Note: the PDK is modified. The flow below ran on ASAP7 with modified .lib files, in which the cells' delays, pin capacitances and power were randomly rescaled. The results are therefore not those of the original ASAP7. The other PDK files (.lef, .gds, wire RC) are unchanged.

## config.mk

```make
export PLATFORM = asap7
export DESIGN_NAME = audio_write_scheduler_flat
export DESIGN_NICKNAME = d
export VERILOG_FILES = /design/src/rtl/audio_write_scheduler_if.sv /design/src/rtl/audio_write_scheduler.sv /design/src/flat_wrapper.sv
export SDC_FILE = /design/constraint.sdc
export NUM_CORES = 1
export LEC_CHECK = 0
export BC_NLDM_LIB_FILES = /design/modified/asap7sc7p5t_AO_RVT_FF_nldm_211120.lib /design/modified/asap7sc7p5t_INVBUF_RVT_FF_nldm_220122.lib /design/modified/asap7sc7p5t_OA_RVT_FF_nldm_211120.lib /design/modified/asap7sc7p5t_SIMPLE_RVT_FF_nldm_211120.lib /design/modified/asap7sc7p5t_SEQ_RVT_FF_nldm_220123.lib
export BUFFER_PORTS_ARGS = -buffer_cell BUFx2_ASAP7_75t_R
export CORE_UTILIZATION = 30
export CORNER = BC
export CTS_CLUSTER_DIAMETER = 5
export DETAILED_ROUTE_END_ITERATION = 10
export SYNTH_ARGS = -nofsm -noshare
export SYNTH_HDL_FRONTEND = slang
export SYNTH_SLANG_ARGS = --single-unit
```

## constraint.sdc

```tcl
# times in ps, capacitances in fF
create_clock -name CLOCK_50 -period 680 [get_ports CLOCK_50]
set_input_delay 0 -clock CLOCK_50 [delete_from_list [all_inputs] [get_ports CLOCK_50]]
set_output_delay 0 -clock CLOCK_50 [all_outputs]
set_load 10 [all_outputs]
```

## src/rtl/audio_write_scheduler_if.sv

```systemverilog
// Bundles the two sample sources and the codec DAC write port of the audio write scheduler.
// The master modport is the scheduler's view; the slave modport is the sources-plus-codec side.
interface audio_write_scheduler_if #(
    parameter int DATA_W = 24,
    parameter int CNT_W  = 16
);
    logic              enable;
    logic              mus_valid;
    logic [DATA_W-1:0] mus_left;
    logic [DATA_W-1:0] mus_right;
    logic              mus_ready;
    logic              sfx_valid;
    logic [DATA_W-1:0] sfx_left;
    logic [DATA_W-1:0] sfx_right;
    logic              sfx_ready;
    logic              write_ready;
    logic              write;
    logic [DATA_W-1:0] writedata_left;
    logic [DATA_W-1:0] writedata_right;
    logic              sfx_active;
    logic [CNT_W-1:0]  underrun_count;

    modport master (
        input  enable, mus_valid, mus_left, mus_right,
               sfx_valid, sfx_left, sfx_right, write_ready,
        output mus_ready, sfx_ready, write, writedata_left, writedata_right,
               sfx_active, underrun_count
    );

    modport slave (
        output enable, mus_valid, mus_left, mus_right,
               sfx_valid, sfx_left, sfx_right, write_ready,
        input  mus_ready, sfx_ready, write, writedata_left, writedata_right,
               sfx_active, underrun_count
    );
endinterface

```

## src/rtl/audio_write_scheduler.sv

```systemverilog
// Pulls at most one stereo sample from the music and SFX sources per codec frame,
// mixes them with ducked saturating addition and issues a single-cycle DAC write.
module audio_write_scheduler #(
    parameter int DATA_W     = 24,
    parameter int DUCK_SHIFT = 1,
    parameter int CNT_W      = 16
) (
    input  logic                    CLOCK_50,
    input  logic                    reset,
    audio_write_scheduler_if.master bus
);
    typedef enum logic [1:0] {S_WAIT, S_CAPTURE, S_MIX, S_WRITE} state_t;

    localparam logic signed [DATA_W:0] SAT_MAX = (DATA_W+1)'({1'b0, {(DATA_W-1){1'b1}}});
    localparam logic signed [DATA_W:0] SAT_MIN = -SAT_MAX - (DATA_W+1)'(1);

    state_t state;
    state_t next_state;

    logic                     mus_flag;
    logic                     sfx_flag;
    logic signed [DATA_W-1:0] mus_l;
    logic signed [DATA_W-1:0] mus_r;
    logic signed [DATA_W-1:0] sfx_l;
    logic signed [DATA_W-1:0] sfx_r;
    logic signed [DATA_W-1:0] mix_l;
    logic signed [DATA_W-1:0] mix_r;
    logic [DATA_W-1:0]        out_l;
    logic [DATA_W-1:0]        out_r;
    logic                     sfx_active_q;
    logic [CNT_W-1:0]         underrun_q;

    // One extra bit of headroom means the ducked sum can never wrap before the clamp.
    function automatic logic signed [DATA_W-1:0] mix_channel(
        input logic signed [DATA_W-1:0] m,
        input logic signed [DATA_W-1:0] s,
        input logic                     mf,
        input logic                     sf
    );
        logic signed [DATA_W:0] wide_m;
        logic signed [DATA_W:0] wide_s;
        logic signed [DATA_W:0] sum;
        wide_m = {m[DATA_W-1], m};
        wide_s = {s[DATA_W-1], s};
        sum    = (wide_m >>> DUCK_SHIFT) + wide_s;
        if (sum > SAT_MAX) begin
            sum = SAT_MAX;
        end else if (sum < SAT_MIN) begin
            sum = SAT_MIN;
        end
        case ({mf, sf})
            2'b11:   mix_channel = sum[DATA_W-1:0];
            2'b10:   mix_channel = m;
            2'b01:   mix_channel = s;
            default: mix_channel = '0;
        endcase
    endfunction

    always_ff @(posedge CLOCK_50) begin
        if (reset) begin
            state <= S_WAIT;
        end else begin
            state <= next_state;
        end
    end

    always_comb begin
        next_state = state;
        unique case (state)
            S_WAIT:    if (bus.write_ready && bus.enable) next_state = S_CAPTURE;
            S_CAPTURE: next_state = S_MIX;
            S_MIX:     next_state = S_WRITE;
            S_WRITE:   next_state = S_WAIT;
            default:   next_state = S_WAIT;
        endcase
    end

    always_comb begin
        mix_l = mix_channel(mus_l, sfx_l, mus_flag, sfx_flag);
        mix_r = mix_channel(mus_r, sfx_r, mus_flag, sfx_flag);
    end

    always_ff @(posedge CLOCK_50) begin
        if (reset) begin
            mus_flag     <= 1'b0;
            sfx_flag     <= 1'b0;
            mus_l        <= '0;
            mus_r        <= '0;
            sfx_l        <= '0;
            sfx_r        <= '0;
            out_l        <= '0;
            out_r        <= '0;
            sfx_active_q <= 1'b0;
            underrun_q   <= '0;
        end else begin
            if (state == S_CAPTURE) begin
                mus_flag <= bus.mus_valid;
                sfx_flag <= bus.sfx_valid;
                if (bus.mus_valid) begin
                    mus_l <= bus.mus_left;
                    mus_r <= bus.mus_right;
                end
                if (bus.sfx_valid) begin
                    sfx_l <= bus.sfx_left;
                    sfx_r <= bus.sfx_right;
                end
            end
            if (state == S_MIX) begin
                out_l        <= mix_l;
                out_r        <= mix_r;
                sfx_active_q <= sfx_flag;
                if (!mus_flag && !sfx_flag && (underrun_q != '1)) begin
                    underrun_q <= underrun_q + CNT_W'(1);
                end
            end
        end
    end

    // Strobes are gated by reset so nothing escapes in the cycle that aborts a frame.
    assign bus.mus_ready       = (state == S_CAPTURE) && bus.mus_valid && !reset;
    assign bus.sfx_ready       = (state == S_CAPTURE) && bus.sfx_valid && !reset;
    assign bus.write           = (state == S_WRITE) && !reset;
    assign bus.writedata_left  = out_l;
    assign bus.writedata_right = out_r;
    assign bus.sfx_active      = sfx_active_q;
    assign bus.underrun_count  = underrun_q;
endmodule

```

## src/flat_wrapper.sv

```systemverilog
// flat-port wrapper written by rule: the top's interface ports become plain ports
module audio_write_scheduler_flat 
#(
    parameter int DATA_W     = 24,
    parameter int DUCK_SHIFT = 1,
    parameter int CNT_W      = 16
)
  (CLOCK_50, reset, bus_enable, bus_mus_valid, bus_mus_left, bus_mus_right, bus_sfx_valid, bus_sfx_left, bus_sfx_right, bus_write_ready, bus_mus_ready, bus_sfx_ready, bus_write, bus_writedata_left, bus_writedata_right, bus_sfx_active, bus_underrun_count);
  audio_write_scheduler_if #(.DATA_W(DATA_W), .CNT_W(CNT_W)) bus_i ();
  input  logic CLOCK_50;
  input  logic reset;
  input wire logic [$bits(bus_i.enable)-1:0] bus_enable;
  input wire logic [$bits(bus_i.mus_valid)-1:0] bus_mus_valid;
  input wire logic [$bits(bus_i.mus_left)-1:0] bus_mus_left;
  input wire logic [$bits(bus_i.mus_right)-1:0] bus_mus_right;
  input wire logic [$bits(bus_i.sfx_valid)-1:0] bus_sfx_valid;
  input wire logic [$bits(bus_i.sfx_left)-1:0] bus_sfx_left;
  input wire logic [$bits(bus_i.sfx_right)-1:0] bus_sfx_right;
  input wire logic [$bits(bus_i.write_ready)-1:0] bus_write_ready;
  output wire logic [$bits(bus_i.mus_ready)-1:0] bus_mus_ready;
  output wire logic [$bits(bus_i.sfx_ready)-1:0] bus_sfx_ready;
  output wire logic [$bits(bus_i.write)-1:0] bus_write;
  output wire logic [$bits(bus_i.writedata_left)-1:0] bus_writedata_left;
  output wire logic [$bits(bus_i.writedata_right)-1:0] bus_writedata_right;
  output wire logic [$bits(bus_i.sfx_active)-1:0] bus_sfx_active;
  output wire logic [$bits(bus_i.underrun_count)-1:0] bus_underrun_count;
  assign bus_i.enable = bus_enable;
  assign bus_i.mus_valid = bus_mus_valid;
  assign bus_i.mus_left = bus_mus_left;
  assign bus_i.mus_right = bus_mus_right;
  assign bus_i.sfx_valid = bus_sfx_valid;
  assign bus_i.sfx_left = bus_sfx_left;
  assign bus_i.sfx_right = bus_sfx_right;
  assign bus_i.write_ready = bus_write_ready;
  assign bus_mus_ready = bus_i.mus_ready;
  assign bus_sfx_ready = bus_i.sfx_ready;
  assign bus_write = bus_i.write;
  assign bus_writedata_left = bus_i.writedata_left;
  assign bus_writedata_right = bus_i.writedata_right;
  assign bus_sfx_active = bus_i.sfx_active;
  assign bus_underrun_count = bus_i.underrun_count;
  audio_write_scheduler #(.DATA_W(DATA_W), .DUCK_SHIFT(DUCK_SHIFT), .CNT_W(CNT_W)) u_core (.CLOCK_50(CLOCK_50), .reset(reset), .bus(bus_i));
endmodule
```

## asap7_excerpts/config.mk

```make
# Excerpt of asap7/config.mk
# A value set with ?= is a default, which the design's own settings replace.
export DONT_USE_CELLS          = *x1p*_ASAP7* *xp*_ASAP7*
export DONT_USE_CELLS          += SDF* ICG*
export IO_PLACER_H             ?= M4
export IO_PLACER_V             ?= M5
export MIN_ROUTING_LAYER       ?= M2
export MIN_CLK_ROUTING_LAYER   ?= M4
export MAX_ROUTING_LAYER       ?= M7
```

## asap7_excerpts/tech.lef

```lef
# Excerpt of asap7/lef/asap7_tech_1x_201209.lef
LAYER M2
  TYPE ROUTING ;
  DIRECTION HORIZONTAL ;
  WIDTH 0.018 ;
  PITCH 0.045 0.036 ;
END M2
LAYER M3
  TYPE ROUTING ;
  DIRECTION VERTICAL ;
  PITCH 0.036 ;
  WIDTH 0.018 ;
END M3
LAYER M4
  TYPE ROUTING ;
  DIRECTION HORIZONTAL ;
  PITCH 0.048 ;
  WIDTH 0.024 ;
END M4
LAYER M5
  TYPE ROUTING ;
  DIRECTION VERTICAL ;
  PITCH 0.048 ;
  WIDTH 0.024 ;
END M5
LAYER M6
  TYPE ROUTING ;
  DIRECTION HORIZONTAL ;
  PITCH 0.064 ;
  WIDTH 0.032 ;
END M6
LAYER M7
  TYPE ROUTING ;
  DIRECTION VERTICAL ;
  PITCH 0.064 ;
  WIDTH 0.032 ;
  TYPE ROUTING ;
  DIRECTION VERTICAL ;
END M7
# Excerpt of asap7/lef/asap7sc7p5t_28_R_1x_220121a.lef
SITE asap7sc7p5t
  CLASS CORE ;
  SIZE 0.054 BY 0.270 ;
END asap7sc7p5t
```

## asap7_excerpts/setRC.tcl

```tcl
# Excerpt of asap7/setRC.tcl
# Resistance in kohm and capacitance in fF, per um of wire. Final timing uses extracted values instead.
set_layer_rc -layer M2 -resistance 4.62311E-02 -capacitance 1.84542E-01
set_layer_rc -layer M3 -resistance 3.63251E-02 -capacitance 1.53955E-01
set_layer_rc -layer M4 -resistance 2.03083E-02 -capacitance 1.89434E-01
set_layer_rc -layer M5 -resistance 1.93005E-02 -capacitance 1.71593E-01
set_layer_rc -layer M6 -resistance 1.18619E-02 -capacitance 1.76146E-01
set_layer_rc -layer M7 -resistance 1.25311E-02 -capacitance 1.47030E-01
set_wire_rc -signal -resistance 3.23151E-02 -capacitance 1.73323E-01
set_wire_rc -clock -resistance 5.13971E-02 -capacitance 1.44549E-01
```

## asap7_excerpts/modified/cells.lib

```liberty
/* modified .lib: these are not the original PDK's values */
/* Excerpt of the modified library that the flow read. Cells: for some kinds of gate, the type with
   the most total area after synthesis of run 1. It also covers part of the worst setup path after
   synthesis of run 1. Delay tables are given for some arcs of that path, cut to the rows and
   columns near its slews and loads. Of an arc's conditions, only those that set its delay on the
   path are kept. The other tables are samples, cut to their first index points. All files have the
   units and conditions of the first. Everything else is left out. */
/* /design/modified/asap7sc7p5t_AO_RVT_FF_nldm_211120.lib (modified) */
library (asap7sc7p5t_AO_RVT_FF_nldm_211120) {
  delay_model : table_lookup;
  capacitive_load_unit (1,ff);
  leakage_power_unit : "1pW";
  time_unit : "1ps";
  voltage_unit : "1V";
  nom_voltage : 0.77;
  lu_table_template (delay_template_7x7_x1) {
    variable_1 : input_net_transition;
    variable_2 : total_output_net_capacitance;
  }
  cell (AO21x1_ASAP7_75t_R) {
    area : 0.08748;
    pin (Y) {
      direction : output;
      function : "(A1 * A2) + (B)";
      timing () {
        related_pin : "A1";
        timing_sense : positive_unate;
        timing_type : combinational;
        cell_fall (delay_template_7x7_x1) {
          index_1 ("10, 20");
          index_2 ("0.72, 1.44, 2.88");
          values ( \
            "27.4043, 31.2022, 37.7931", \
            "32.4091, 36.2381, 42.8414" \
          );
        }
      }
    }
    pin (A1) {
      direction : input;
      capacitance : 0.576607;
    }
    pin (A2) {
      direction : input;
      capacitance : 0.589781;
    }
    pin (B) {
      direction : input;
      capacitance : 0.590051;
    }
  }
  cell (AOI211x1_ASAP7_75t_R) {
    area : 0.17496;
    leakage_power () {
      value : 38.5378;
    }
    pin (Y) {
      direction : output;
      function : "(!A1 * !B * !C) + (!A2 * !B * !C)";
    }
    pin (A1) {
      direction : input;
      capacitance : 0.851666;
    }
    pin (A2) {
      direction : input;
      capacitance : 0.92721;
    }
    pin (B) {
      direction : input;
      capacitance : 0.906818;
    }
    pin (C) {
      direction : input;
      capacitance : 0.985502;
    }
  }
}
/* /design/modified/asap7sc7p5t_INVBUF_RVT_FF_nldm_220122.lib (modified) */
library (asap7sc7p5t_INVBUF_RVT_FF_nldm_211120) {
  lu_table_template (delay_template_7x7_x1) {
    variable_1 : input_net_transition;
    variable_2 : total_output_net_capacitance;
  }
  cell (BUFx2_ASAP7_75t_R) {
    area : 0.0729;
    leakage_power () {
      value : 56.5361;
    }
    pin (Y) {
      direction : output;
      function : "A";
      timing () {
        related_pin : "A";
        timing_sense : positive_unate;
        timing_type : combinational;
        cell_fall (delay_template_7x7_x1) {
          index_1 ("20, 40, 80, 160");
          index_2 ("5.76, 11.52");
          values ( \
            "45.6781, 58.7147", \
            "55.1528, 68.3607", \
            "68.2175, 81.7911", \
            "86.7504, 100.592" \
          );
        }
      }
    }
    pin (A) {
      direction : input;
      capacitance : 0.755925;
    }
  }
  cell (INVx1_ASAP7_75t_R) {
    area : 0.04374;
    leakage_power () {
      value : 27.3976;
    }
    pin (Y) {
      direction : output;
      function : "!A";
      timing () {
        related_pin : "A";
        timing_sense : negative_unate;
        timing_type : combinational;
        cell_rise (delay_template_7x7_x1) {
          index_1 ("5, 10");
          index_2 ("0.72, 1.44");
          values ( \
            "6.84692, 9.45037", \
            "8.79538, 11.6673" \
          );
        }
      }
    }
    pin (A) {
      direction : input;
      capacitance : 0.635856;
    }
  }
}
/* /design/modified/asap7sc7p5t_OA_RVT_FF_nldm_211120.lib (modified) */
library (asap7sc7p5t_OA_RVT_FF_nldm_211120) {
  lu_table_template (delay_template_7x7_x1) {
    variable_1 : input_net_transition;
    variable_2 : total_output_net_capacitance;
  }
  power_lut_template (power_template_7x7_x1) {
    variable_1 : input_transition_time;
    variable_2 : total_output_net_capacitance;
  }
  cell (OA211x2_ASAP7_75t_R) {
    area : 0.11664;
    leakage_power () {
      value : 99.9817;
    }
    pin (Y) {
      direction : output;
      function : "(A1 * B * C) + (A2 * B * C)";
      internal_power () {
        related_pin : "C";
        when : "(!A1 * A2 * B)";
        rise_power (power_template_7x7_x1) {
          index_1 ("5, 10, 20");
          index_2 ("1.44, 2.88, 5.76");
          values ( \
            "0.24429, 0.250676, 0.260505", \
            "0.242024, 0.248194, 0.258109", \
            "0.239212, 0.244425, 0.247465" \
          );
        }
      }
    }
    pin (A1) {
      direction : input;
      capacitance : 0.530343;
    }
    pin (A2) {
      direction : input;
      capacitance : 0.559011;
    }
    pin (B) {
      direction : input;
      capacitance : 0.428277;
    }
    pin (C) {
      direction : input;
      capacitance : 0.438316;
    }
  }
  cell (OA22x2_ASAP7_75t_R) {
    area : 0.1458;
    pin (Y) {
      direction : output;
      function : "(A1 * B1) + (A1 * B2) + (A2 * B1) + (A2 * B2)";
      timing () {
        related_pin : "A1";
        timing_sense : positive_unate;
        timing_type : combinational;
        when : "(!A2 * B1 * !B2)";
        cell_fall (delay_template_7x7_x1) {
          index_1 ("40, 80");
          index_2 ("1.44, 2.88");
          values ( \
            "43.3671, 48.13", \
            "52.895, 57.9006" \
          );
        }
      }
    }
    pin (A1) {
      direction : input;
      capacitance : 0.598598;
    }
    pin (A2) {
      direction : input;
      capacitance : 0.636599;
    }
    pin (B1) {
      direction : input;
      capacitance : 0.551939;
    }
    pin (B2) {
      direction : input;
      capacitance : 0.605842;
    }
  }
}
/* /design/modified/asap7sc7p5t_SIMPLE_RVT_FF_nldm_211120.lib (modified) */
library (asap7sc7p5t_SIMPLE_RVT_FF_nldm_250407) {
  lu_table_template (delay_template_7x7) {
    variable_1 : input_net_transition;
    variable_2 : total_output_net_capacitance;
  }
  power_lut_template (power_template_7x7) {
    variable_1 : input_transition_time;
    variable_2 : total_output_net_capacitance;
  }
  cell (AND2x2_ASAP7_75t_R) {
    area : 0.08748;
    cell_leakage_power : 53.9198;
    leakage_power () {
      value : 53.9198;
    }
    pin (Y) {
      direction : output;
      function : "(A * B)";
    }
    pin (A) {
      direction : input;
      capacitance : 0.661667;
    }
    pin (B) {
      direction : input;
      capacitance : 0.675103;
    }
  }
  cell (AND3x1_ASAP7_75t_R) {
    area : 0.08748;
    pin (Y) {
      direction : output;
      function : "(A * B * C)";
      timing () {
        related_pin : "B";
        timing_sense : positive_unate;
        timing_type : combinational;
        cell_rise (delay_template_7x7) {
          index_1 ("80, 160");
          index_2 ("0.72, 1.44");
          values ( \
            "50.3664, 55.6178", \
            "61.0032, 66.596" \
          );
        }
      }
    }
    pin (A) {
      direction : input;
      capacitance : 0.764387;
    }
    pin (B) {
      direction : input;
      capacitance : 0.716563;
    }
    pin (C) {
      direction : input;
      capacitance : 0.755138;
    }
  }
  cell (FAx1_ASAP7_75t_R) {
    area : 0.20412;
    pin (CON) {
      direction : output;
      function : "(!A * !B) + (!A * !CI) + (!B * !CI)";
    }
    pin (SN) {
      direction : output;
      function : "(A * B * !CI) + (A * !B * CI) + (!A * B * CI) + (!A * !B * !CI)";
      timing () {
        related_pin : "CI";
        timing_sense : non_unate;
        timing_type : combinational;
        cell_rise (delay_template_7x7) {
          index_1 ("10, 20");
          index_2 ("2.88, 5.76");
          values ( \
            "61.5505, 101.865", \
            "64.9987, 105.38" \
          );
        }
      }
    }
    pin (A) {
      direction : input;
      capacitance : 2.10458;
    }
    pin (B) {
      direction : input;
      capacitance : 2.30924;
    }
    pin (CI) {
      direction : input;
      capacitance : 1.70083;
    }
  }
  cell (MAJx2_ASAP7_75t_R) {
    area : 0.13122;
    cell_leakage_power : 79.4298;
    leakage_power () {
      value : 79.4298;
    }
    pin (Y) {
      direction : output;
      function : "(A * B) + (A * C) + (B * C)";
    }
    pin (A) {
      direction : input;
      capacitance : 0.679892;
    }
    pin (B) {
      direction : input;
      capacitance : 1.28822;
    }
    pin (C) {
      direction : input;
      capacitance : 1.10937;
    }
  }
  cell (NAND2x1_ASAP7_75t_R) {
    area : 0.08748;
    cell_leakage_power : 45.2741;
    leakage_power () {
      value : 45.2741;
    }
    pin (Y) {
      direction : output;
      function : "(!A) + (!B)";
      timing () {
        related_pin : "A";
        timing_sense : negative_unate;
        timing_type : combinational;
        cell_rise (delay_template_7x7) {
          index_1 ("5, 10");
          index_2 ("0.72, 1.44");
          values ( \
            "8.91818, 11.2208", \
            "10.8031, 13.1194" \
          );
        }
      }
      internal_power () {
        related_pin : "B";
        rise_power (power_template_7x7) {
          index_1 ("5, 10, 20");
          index_2 ("0.72, 1.44, 2.88");
          values ( \
            "0.176115, 0.19255, 0.207588", \
            "0.160627, 0.174886, 0.191472", \
            "0.155152, 0.163682, 0.175127" \
          );
        }
      }
    }
    pin (A) {
      direction : input;
      capacitance : 1.30557;
    }
    pin (B) {
      direction : input;
      capacitance : 1.30747;
    }
  }
  cell (NOR2x1_ASAP7_75t_R) {
    area : 0.08748;
    cell_leakage_power : 40.8269;
    leakage_power () {
      value : 40.8269;
    }
    pin (Y) {
      direction : output;
      function : "(!A * !B)";
      timing () {
        related_pin : "B";
        timing_sense : negative_unate;
        timing_type : combinational;
        cell_fall (delay_template_7x7) {
          index_1 ("10, 20, 40, 80");
          index_2 ("1.44, 2.88, 5.76");
          values ( \
            "14.3343, 19.8751, 30.6202", \
            "18.0539, 24.6643, 35.5679", \
            "22.9367, 31.6117, 45.1155", \
            "29.4526, 40.8566, 58.7468" \
          );
        }
      }
    }
    pin (A) {
      direction : input;
      capacitance : 1.27464;
    }
    pin (B) {
      direction : input;
      capacitance : 1.2919;
    }
  }
  cell (OR2x2_ASAP7_75t_R) {
    area : 0.08748;
    cell_leakage_power : 115.343;
    leakage_power () {
      value : 115.343;
    }
    pin (Y) {
      direction : output;
      function : "(A) + (B)";
    }
    pin (A) {
      direction : input;
      capacitance : 0.505225;
    }
    pin (B) {
      direction : input;
      capacitance : 0.503397;
    }
  }
  cell (OR5x1_ASAP7_75t_R) {
    area : 0.11664;
    pin (Y) {
      direction : output;
      function : "(A) + (B) + (C) + (D) + (E)";
      timing () {
        related_pin : "C";
        timing_sense : positive_unate;
        timing_type : combinational;
        cell_fall (delay_template_7x7) {
          index_1 ("10, 20");
          index_2 ("0.72, 1.44, 2.88");
          values ( \
            "34.9746, 38.5978, 44.4707", \
            "37.0205, 40.6405, 46.5107" \
          );
        }
      }
    }
    pin (A) {
      direction : input;
      capacitance : 0.499259;
    }
    pin (B) {
      direction : input;
      capacitance : 0.459781;
    }
    pin (C) {
      direction : input;
      capacitance : 0.458017;
    }
    pin (D) {
      direction : input;
      capacitance : 0.458374;
    }
    pin (E) {
      direction : input;
      capacitance : 0.494251;
    }
  }
  cell (XNOR2x2_ASAP7_75t_R) {
    area : 0.16038;
    cell_leakage_power : 104.968;
    leakage_power () {
      value : 104.968;
    }
    pin (Y) {
      direction : output;
      function : "(A * B) + (!A * !B)";
      timing () {
        related_pin : "A";
        timing_sense : non_unate;
        timing_type : combinational;
        cell_rise (delay_template_7x7) {
          index_1 ("5, 10");
          index_2 ("1.44, 2.88, 5.76");
          values ( \
            "28.8221, 31.9738, 37.6322", \
            "30.4281, 33.5873, 39.24" \
          );
        }
      }
    }
    pin (A) {
      direction : input;
      capacitance : 0.963194;
    }
    pin (B) {
      direction : input;
      capacitance : 0.902763;
    }
  }
}
/* /design/modified/asap7sc7p5t_SEQ_RVT_FF_nldm_220123.lib (modified) */
library (asap7sc7p5t_SEQ_RVT_FF_nldm_220123) {
  lu_table_template (delay_template_7x7) {
    variable_1 : input_net_transition;
    variable_2 : total_output_net_capacitance;
  }
  power_lut_template (passive_power_template_7x1) {
    variable_1 : input_transition_time;
  }
  cell (DFFHQNx1_ASAP7_75t_R) {
    area : 0.2916;
    leakage_power () {
      value : 134.121;
    }
    pin (QN) {
      direction : output;
      function : "IQN";
      timing () {
        related_pin : "CLK";
        timing_sense : non_unate;
        timing_type : rising_edge;
        cell_fall (delay_template_7x7) {
          index_1 ("5, 10");
          index_2 ("5.76, 11.52");
          values ( \
            "73.6212, 95.1965", \
            "75.8528, 97.4067" \
          );
        }
      }
    }
    pin (CLK) {
      direction : input;
      capacitance : 0.53245;
      internal_power () {
        when : "(!D * !QN)";
        fall_power (passive_power_template_7x1) {
          index_1 ("5, 10, 20");
          values ( \
            "0.605849, 0.600958, 0.596606" \
          );
        }
      }
    }
    pin (D) {
      direction : input;
      capacitance : 0.633777;
    }
    ff (IQN,IQNN) {
      clocked_on : "CLK";
      next_state : "!D";
    }
  }
}
```

# results with the modified .lib
# == Use of the excerpt's cells after synthesis of run 1 ==
# synth_cells_by_type
cell_type,count,area_um2
DFFHQNx1,165,48.114
OA211x2,153,17.846
NAND2x1,138,12.072
XNOR2x2,49,7.859
OA22x2,51,7.436
AOI211x1,32,5.599
BUFx2,60,4.374
INVx1,93,4.068
AO21x1,43,3.762
MAJx2,27,3.543
OR2x2,39,3.412
AND2x2,29,2.537
AND3x1,25,2.187
NOR2x1,12,1.050
FAx1,4,0.816
OR5x1,3,0.350
other types (21),179,23.036
all cells,1102,148.060

# == Slew, load and delay along the worst setup path after synthesis of run 1 ==
# OpenSTA, ideal clock, no wires.
# synth_path_start
path_type,reg-to-reg
launch_clk_at_ps,0.0
# synth_arcs
cell_type,arc,edges,in_slew_ps,output_load_fF,arc_delay_ps
DFFHQNx1,CLK -> QN,rise -> fall,0.0,6.19,73.0
OA22x2,A1 -> Y,fall -> fall,58.6,0.55,44.8
OA22x2,B1 -> Y,fall -> fall,13.2,1.54,37.1
OR5x1,C -> Y,fall -> fall,17.9,1.22,39.1
AO21x1,A1 -> Y,fall -> fall,16.1,2.55,39.3
OA21x2,A1 -> Y,fall -> fall,27.5,3.93,45.3
OA222x2,B2 -> Y,fall -> fall,25.7,3.15,52.0
MAJx2,C -> Y,fall -> fall,25.2,1.11,27.5
MAJx2,C -> Y,fall -> fall,10.6,1.70,24.9
FAx1,CI -> SN,fall -> rise,11.9,3.51,71.0
AND3x1,B -> Y,rise -> rise,83.8,1.29,55.1
NOR2x1,B -> Y,rise -> fall,26.5,3.21,28.3
BUFx2,A -> Y,fall -> fall,44.7,7.42,60.5
OA211x2,C -> Y,fall -> fall,41.9,0.91,68.2
AOI211x1,B -> Y,fall -> rise,18.1,0.63,20.2
# synth_path_end
arrival_ps,686.2
t_required_ps,667.0
path_slack_ps,-19.2

# results with the modified .lib
==> impl_results.md, run 1 <==
- Die Area: between 500 and 600 µm²
- PortBufs: roughly 170
- Reg2Reg Capture Point: u_core.bus.writedata_right[18]
- Num ports: 170
- R2R depth: 15
- Critical path launch point type: flip-flop
- RSZ-0062 raised after global routing: true
- Fill count: around 2,400
- Routed len/inst: ~2.1 µm
- Clk sinks: approximately 170
- Area growth syn-to-layout: 37.4%
- Simple-Gate Fraction of Synth Area: 0.177
- Clk root buf: BUFx8
- Final HPWL DP: about 2.8 mm
- Largest net degree at the start of global routing: 69
- Die X: 24.2 µm
- FF+latch count, synth: 165
- Yosys warning total: 1
- WL final: 3.98 mm
- Post-Syn Nets: roughly 1,200
- M4 WL: approximately 280 µm
- Post-route insts no fill: roughly 1,900
- Fin. max-slew vios: 0
- Initial Util: 0.306
- Reg-to-Reg Start: u_core.mus_r[2]
- Vias: around 13,000
- Post-synth top cells: DFFHQNx1, OA211x2, NAND2x1
- Post-synth top area cell: DFFHQNx1
- Adder-cell share of the synthesized area: 0.0294
- Synth Area per Inst: 0.134 µm²
- Critical Path AT: between 700 and 800 ps
- Async SR Flop Fraction: 0
- Synth cell types: 37
- Leakage Power: ~110 nW
- Worst-Margin Slew: 280 ps
- Worst slew margin: 0.124
- GRT Total Usage: 0.0810
- Max-cap violations: 0
- Seq. cell area: between 40 and 50 µm²
- Antenna-violating nets left: 0
- Ys flop type: DFFHQNx1
- Critical Path End Type: flip-flop
- Detailed Routing Iterations Pass 1: 3
- Routed length on M3: around 2.0 mm
- H-tree depth: 4
- CTS tree: built
- Max frequency: ~1500 MHz
- Status: finished, final reports clean
- Mapped Area: between 100 and 150 µm²
- Clock Pin Slew Worst Setup and Hold Paths: about 23 ps
- First-pass GRT wire length: roughly 6.0 mm
- Drt drc: 0
- Flop2flop setup slack: between 9 and 10 ps
- Antenna cells: 0
- Area occupied by multi-input gates: roughly 90 µm²
- Fin crit period: 670 ps
- Critical Path Source: u_core.mus_r[2]
- PwrDens: 4720 mW/mm²
- Num rows: between 80 and 90
- Critical path peak fanout: 7
- Peak ir drop on the vdd network: 0.00169 V
- Maximum buffer depth of the clock tree: 2
- Top cells by area, synth: DFFHQNx1, OA211x2, NAND2x1, XNOR2x2, OA22x2
- Final Hold Viols: 0
- Clock latency on the worst-skew pair: around 140 ps
- Most frequent cell after synthesis: DFFHQNx1
- Starting DRT DRC Count: approximately 260
- CP required: ~800 ps
- CP endpoint: u_core.bus.writedata_right[18]
- Clock buffer count from CTS: 17
- Core area: slightly below 500 µm²
- Top sig layer: M5
- Hold WS: roughly 1.9 ps
- XOR/XNOR share of the synthesized area: 0.100
- Register area share after synthesis: 0.325
- Vias per Instance: about 7
- Dpl cells: between 1,000 and 1,500
- Fin crit share: 0.985
- Fraction of layout cells with a size suffix above 1: 0.655
- Hold Path Class: in -> reg
- Die H: about 24 µm
- Clock skew: 12.4 ps
- Critical path class: reg -> reg
- Setup violators final: 0
- Post-Syn Instances: between 1,000 and 1,500
- Final Util: 0.420
- Nets: around 1,800
- Vias in the first global route: 11,800
- Wire length on M2: between 1.5 and 2 mm
- Largest family of logic cells by synthesized area: compound AO/OA/AOI/OAI gates
- Complex-gate fraction of the synthesized area: 0.309
- Gr ovfl total: 0
- Share of the synthesized area in the top cell type: 0.325
- Final Wtd Congestion: 0.546
[worst max-delay path, cell delays in order (launching register included)]
cell,delay (ps)
DFFHQNx1,69
OA22x2,44
OA22x2,39
OR5x1,35
AO21x2,41
OA21x2,41
OA222x2,47
MAJx2,27
MAJx2,26
FAx1,48
AND3x1,46
NOR2x1,35
BUFx6f,48
BUFx6f,31
OA211x2,47
AOI211x1,21
[what timing repair did]
action                                  CTS  global route
hold buffers                            295           104
endpoints found under the setup margin   14            26
setup buffers                             1             0
endpoints found under the hold margin   156            97
pin swaps                                 0             8
resized for setup                         4             7
gates cloned                              1             0
[report_power, final]
group          internal [mW]  switching [mW]
logic                  0.107           0.125
clock network          0.193           0.185
registers              0.328          0.0228
[state kept, by name, summed over array words and instances (netlist names)]
register / cells
u_core.sfx_r: 24
u_core.bus.sfx_active: 1
u_core.mus_flag: 1
u_core.sfx_l: 24
u_core.bus.writedata_right: 24
u_core.mus_l: 24
u_core.bus.writedata_left: 24
u_core.mus_r: 24
u_core.bus.underrun_count: 16
u_core.state: 2
u_core.sfx_flag: 1
[placed cells by master, fill, tap and decap left out, types with 39 or more instances in the layout]
| master | count |
|---|---|
| BUFx2 | 568 |
| DFFHQNx1 | 160 |
| OA211x2 | 153 |
| NAND2x1 | 135 |
| INVx1 | 94 |
| BUFx3 | 60 |
| OA22x2 | 51 |
| XNOR2x2 | 49 |
| AO21x1 | 42 |
| OR2x2 | 39 |
| XOR2x2 | 39 |
| OA21x2 | 39 |
[stage by stage]
stage               area (µm²)  power, mW  setup TNS (ps)  setup WS (ps)
global route               203      0.993           -14.9          -7.56
detailed placement         167      0.553         -0.0571        -0.0571
CTS                        196      0.955               0          0.200
floorplan                  148      0.510               0          0.796
finish                     203      0.960               0           9.99
global placement           167      0.553               0           4.78
[cells by family (layout without fill, tap and decap cells)]
| group | after synthesis | in the layout |
|---|---|---|
| adder cells (fa/ha/maj) | 31 | 31 |
| flip-flops | 165 | 165 |
| buffers and inverters | 156 | 762 |
| AND/OR/NAND/NOR | 294 | 294 |
| XOR/XNOR | 92 | 92 |
| AO/OA/AOI/OAI | 364 | 364 |
[worst min path at each step]
stage	to	cells after the start	start	slack [ps]
2_1_floorplan	u_core.mus_l[0]	1	bus_mus_left[0]	23
3_3_place_gp	u_core.mus_r[14]	2	bus_mus_right[14]	46
3_5_place_dp	u_core.mus_r[14]	2	bus_mus_right[14]	46
4_1_cts	u_core.state[0]	5	bus_write_ready	-35
5_1_grt	u_core.bus.underrun_count[1]	5	reset	0.5
6_report	u_core.state[1]	5	reset	2
[metal layers]
metal  GRT usage  up-vias
M4        0.0266      128
M7             0        -
M3         0.169      564
M1             -     5107
M5        0.0260        0
M6             0        0
M2         0.173     7055
[final cells by class]
cell class              count  area share
multi-input cells         781       0.449
flip-flops and latches    165       0.237
repair buffers            637       0.236
clock buffers              22      0.0295
well taps                 162      0.0232
inverters                  93      0.0201
clock inverters            10     0.00509
No activity file was read; power rests on OpenSTA's default activity.
==> run 2: changes to the inputs <==
ABC_AREA = 1   (was unset)
# results with the modified .lib
==> impl_results.md, run 2 <==
- CTS tree: built
- Yosys warning total: 1
- Gr ovfl total: 0
- Most frequent cell after synthesis: INVx1
- Die H: about 25 µm
- Critical Path AT: 769 ps
- Starting DRT DRC Count: around 150
- Most frequent cells in the layout: BUFx2, INVx1, OA21x2, NAND2x1, DFFHQNx1
- Die X: ~25 µm
- WL final: between 4 and 5 mm
- Clock latency on the worst-skew pair: 140 ps
- Register area share after synthesis: 0.293
- Fin crit period: 646 ps
- Nets: ~2,100
- Hold Path Class: in -> reg
- Vias in the first global route: ~13,000
- Fraction of layout cells with a size suffix above 1: 0.516
- Final Hold Viols: 0
- Most common cell after layout, fill and taps aside: BUFx2
- Post-Syn Instances: around 1,400
- Status: finished, final reports clean
- DP Area: ~180 µm²
- Clock Pin Slew Worst Setup and Hold Paths: 23 ps
- Internal power: between 0.6 and 0.7 mW
- Fin. max-slew vios: 0
- Switching share of power: 0.364
- Vias per Instance: approximately 6.5
- First-pass GRT wire length: 6.63 mm
- Drt drc: 0
- Post-route cell area: about 210 µm²
- Clk sinks: about 170
- Top cells by area, synth: DFFHQNx1, OA21x2, NAND2x1, INVx1, AOI21x1
- Critical path peak fanout: 4
- Worst-Margin Slew: 255 ps
- PwrDens: 4550 mW/mm²
- Largest net degree at the start of global routing: between 60 and 70
- Critical path class: reg -> reg
- Maximum buffer depth of the clock tree: 2
- Vias: 13,900
- Total negative slack: 0 ps
- Worst slew margin: 0.205
- CP required: roughly 800 ps
- Critical Path End Type: flip-flop
- Initial Util: 0.303
- Final Wtd Congestion: approximately 0.55
- Share of the synthesized area in the top cell type: 0.293
- Core area: 542 µm²
- Num rows: 86
- Num ports: 170
- Net Switching: approximately 0.36 mW
- Final HPWL DP: roughly 3 mm
- RSZ-0062 raised after global routing: false
- Synth cell types: 34
- Post-synth top cells: INVx1, OA21x2, NAND2x1
- Fin crit share: 0.950
- Max-cap violations: 0
- GRT Total Usage: 0.0810
- FF+latch count, synth: 165
- Clock skew: around 14 ps
- Detailed Routing Iterations Pass 1: 4
- Synth Area per Inst: ~0.12 µm²
- Routed len/inst: about 2.0 µm
- Ys flop type: DFFHQNx1
- Clock share of power: 0.395
- Setup violators final: 0
- Max frequency: around 1500 MHz
- Async SR Flop Fraction: 0
- Post-synth top area cell: DFFHQNx1
- Peak ir drop on the vdd network: 0.00168 V
- Clock buffer count from CTS: 17
- H-tree depth: 4
- Post-Syn Nets: 1,526
- Area growth syn-to-layout: 30.9%
- PortBufs: 169
- Antenna-violating nets left: 0
- Mapped Area: 164 µm²
- Die Area: about 640 µm²
- Leakage Power: between 100 and 150 nW
- Logic pwr share: 0.254
- Seq pwr share: 0.351
- Antenna cells: 0
- Critical path launch point type: flip-flop
- Clk root buf: BUFx8
## run 2: cell types whose count changed after synthesis, sizes merged, moves of 51 or more
cell   before  now
OA21       39  259
INV        93  297
OA211     153    6
NAND2     138  226
AOI21       6   59
XNOR2      52    0
OA22       51    0
## run 2: timing repair
item                       4_1_cts  5_1_grt
gates resized for setup          0        0
setup buffers                    0        3
setup endpoints to repair        0       10
hold endpoints to repair       144       25
hold buffers                   353       38
## run 2: cells by family (layout without fill, tap and decap cells)
family	Yosys count	after routing	share of synthesized area
AND/OR/NAND/NOR	378	378	0.233
buffers and inverters	357	907	0.110
flip-flops	165	165	0.293
adder cells (fa/ha/maj)	21	21	0.0186
XOR/XNOR	26	26	0.0254
AO/OA/AOI/OAI	473	473	0.320
## run 2: final timing paths
kind	startpoint	endpoint	slack (ps)	cells after the start
worst max-delay path	u_core.mus_l[19]	u_core.bus.writedata_left[9]	34	19
worst min-delay path	bus_sfx_left[22]	u_core.sfx_l[22]	7	6
worst max register to register	u_core.mus_l[19]	u_core.bus.writedata_left[9]	34	19
worst min register to register	u_core.bus.underrun_count[2]	u_core.bus.underrun_count[2]	61	1
## run 2: power groups by stage
stage | logic, mW | clock network (mW) | registers, mW
floorplan | 0.171 | 0 | 0.354
global placement | 0.208 | 0 | 0.356
detailed placement | 0.208 | 0 | 0.356
CTS | 0.245 | 0.392 | 0.343
global route | 0.260 | 0.405 | 0.345
finish | 0.249 | 0.387 | 0.343
## run 2: worst max-delay path: stages, from the launching register on
cell and delay, ps:
DFFHQNx1 72, NOR2x1 28, INVx1 25, AND2x4 39, INVx2 14, OAI21x1 28
AOI21x1 22, OAI21x1 23, INVx1 22, NAND2x1 23, AOI21x1 15, AO21x2 39
FAx1 62, NOR2x1 43, NOR2x2 33, BUFx3 48, OAI21x1 20, AO21x1 33
INVx1 11, OA21x2 30
## run 2: layout make-up
type / instances / area, µm²
clock inverters: 12 / 1.85
multi-input cells: 898 / 98.1
flip-flops and latches: 165 / 48.1
fillers: 2709 / 327
well taps: 172 / 5.02
repair buffers: 578 / 42.7
clock buffers: 20 / 5.72
inverters: 297 / 13.4
## run 2: per-layer routing
| metal | vias to the layer above | global-route usage | wire length [µm] |
|---|---|---|---|
| M7 | - | 0 | 0 |
| M5 | 0 | 0.0230 | 127 |
| M3 | 620 | 0.163 | 2100 |
| M6 | 0 | 0 | 0 |
| M2 | 7486 | 0.184 | 1740 |
| M4 | 131 | 0.0235 | 344 |
| M1 | 5641 | - | - |
## run 2: metrics by stage
stage	hold slack [ps]	setup WS, ps	total power, mW	cells	utilization
6_report	7.48	34.0	0.979	2142	0.397
5_1_grt	3.71	6.96	1.01	2142	0.397
4_1_cts	-81.0	12.2	0.980	2101	0.391
3_5_place_dp	53.6	21.8	0.564	1716	0.330
3_3_place_gp	53.2	26.6	0.563	1716	0.330
2_1_floorplan	26.7	47.7	0.525	1420	-
==> run 3: changes to the inputs <==
clock period = 520 ps   (was 680 ps; I/O delays follow)
# results with the modified .lib
==> impl_results.md, run 3 (same netlist as run 2, synthesis figures left out) <==
- Status: finished with violations
- Failing checks: negative setup slack
- Most frequent cells in the layout: BUFx2, OA21x2, INVx1, NAND2x1, BUFx3
- Vias: between 10,000 and 15,000
- Critical path peak fanout: 6
- Final WS setup: -103 ps
- PortBufs: ~170
- Routed length on M3: roughly 2.3 mm
- M4 WL: between 300 and 400 µm
- Final Hold Viols: 0
- Logic pwr share: 0.280
- Fin crit period: around 620 ps
- Largest net degree at the start of global routing: between 80 and 90
- Internal power: about 0.84 mW
- Clk root buf: BUFx8
- Peak ir drop on the vdd network: about 0.0028 V
- Num rows: 86
- Initial Util: 0.303
- Max-cap violations: 0
- Net Switching: between 0.4 and 0.5 mW
- Critical Path AT: 744 ps
- Switching share of power: 0.359
- Core area: approximately 540 µm²
- WL final: between 4 and 5 mm
- Max frequency: roughly 1600 MHz
- Flop2flop setup slack: -103 ps
- Routed len/inst: ~1.9 µm
- Hold Path Class: in -> reg
- First-pass GRT wire length: between 6 and 7 mm
- Final HPWL DP: between 3 and 4 mm
- DP Area: approximately 200 µm²
- Clk sinks: around 170
- Critical path launch point type: flip-flop
- Antenna cells: 0
- Worst slew margin: 0.187
- Most common cell after layout, fill and taps aside: BUFx2
- Final Wtd Congestion: approximately 0.55
- Num ports: 170
- Vias per Instance: 6.17
- Fin crit share: 1.20
- CP required: approximately 640 ps
- Area growth syn-to-layout: 43.4%
- Total negative slack: -3876 ps
- Clock latency on the worst-skew pair: roughly 140 ps
- Worst-Margin Slew: approximately 260 ps
- Leakage Power: about 130 nW
- PwrDens: 5540 mW/mm²
- Clock share of power: 0.375
- Die H: ~25 µm
- Post-route cell area: about 240 µm²
- Clock skew: around 11 ps
- Maximum buffer depth of the clock tree: 2
- GRT Total Usage: 0.0855
- Nets: 2,265
- Gr ovfl total: 0
- Vias in the first global route: ~14,000
- Starting DRT DRC Count: approximately 170
- Die X: ~25 µm
- Drt drc: 0
- Antenna-violating nets left: 0
- Wire length on M2: ~1.7 mm
- Detailed Routing Iterations Pass 1: 4
- Critical Path End Type: flip-flop
- DP Worst Slack: -104 ps
- Seq pwr share: 0.344
- Critical path class: reg -> reg
- Fill count: ~2,800
- Die Area: 645 µm²
- H-tree depth: 4
- Setup violators final: 46
- CTS tree: built
- Clock buffer count from CTS: 17
- Fraction of layout cells with a size suffix above 1: 0.573
- RSZ-0062 raised after global routing: true
- Clock Pin Slew Worst Setup and Hold Paths: roughly 23 ps
- Fin. max-slew vios: 0
## run 3: path summary, 6_finish.rpt
kind | from | cells past startpoint | to
min reg2reg | u_core.bus.underrun_count[2] | 1 | u_core.bus.underrun_count[2]
min | bus_sfx_valid | 6 | u_core.sfx_l[18]
max reg2reg | u_core.mus_l[7] | 21 | u_core.bus.writedata_left[7]
max | u_core.mus_l[7] | 21 | u_core.bus.writedata_left[7]
## run 3: layer usage
layer,global-route usage,share of wire
M6,0,0
M5,0.0180,0.023
M2,0.182,0.39
M4,0.0263,0.076
M3,0.186,0.51
M7,0,0
## run 3: layout make-up
| class | count | area [µm²] | area share |
|---|---|---|---|
| multi-input cells | 899 | 99.7 | 0.423 |
| repair buffers | 779 | 61.8 | 0.263 |
| flip-flops and latches | 165 | 48.1 | 0.204 |
| inverters | 297 | 13.7 | 0.0581 |
| clock buffers | 20 | 5.72 | 0.0243 |
| well taps | 172 | 5.02 | 0.0213 |
| clock inverters | 12 | 1.40 | 0.00594 |
## run 3: per-stage QoR
stage	util	hold slack [ps]	power [mW]	cells
detailed placement	0.361	52.0	0.769	1897
global route	0.435	5.13	1.35	2344
CTS	0.432	-22.7	1.31	2336
floorplan	-	26.7	0.686	1420
finish	0.435	8.56	1.30	2344
global placement	0.361	52.2	0.768	1897
## run 3: repair_timing
item                                   in CTS  in global routing
setup endpoints to repair                  47                 47
gates cloned                                5                  1
resized for setup                          37                 16
setup buffers                              11                  6
pin swaps                                  50                 21
endpoints found under the hold margin     133                 13
hold buffers                              391                  2
## run 3: power groups by stage
stage               logic, mW  clock network (mW)  registers [mW]
floorplan               0.224                   0           0.463
global placement        0.304                   0           0.465
detailed placement      0.304                   0           0.465
CTS                     0.363               0.499           0.449
global route            0.383               0.515           0.451
finish                  0.366               0.490           0.449
## run 3: critical path, cell delays in order, from the launching register on
cell,delay [ps]
DFFHQNx1,77
XOR2x2,54
NAND2x2,11
NOR2x1,17
NAND2x1,11
NAND2x1,18
NAND2x1,12
NAND2x1,16
NAND2x1,17
NAND2x2,18
NAND2x2,13
NAND2x2,12
AOI21x1,13
AO21x2,40
FAx1,60
NOR2x1,43
NOR2x2,36
BUFx6f,44
OAI21x1,19
AO21x1,32
INVx1,9
OA21x2,28
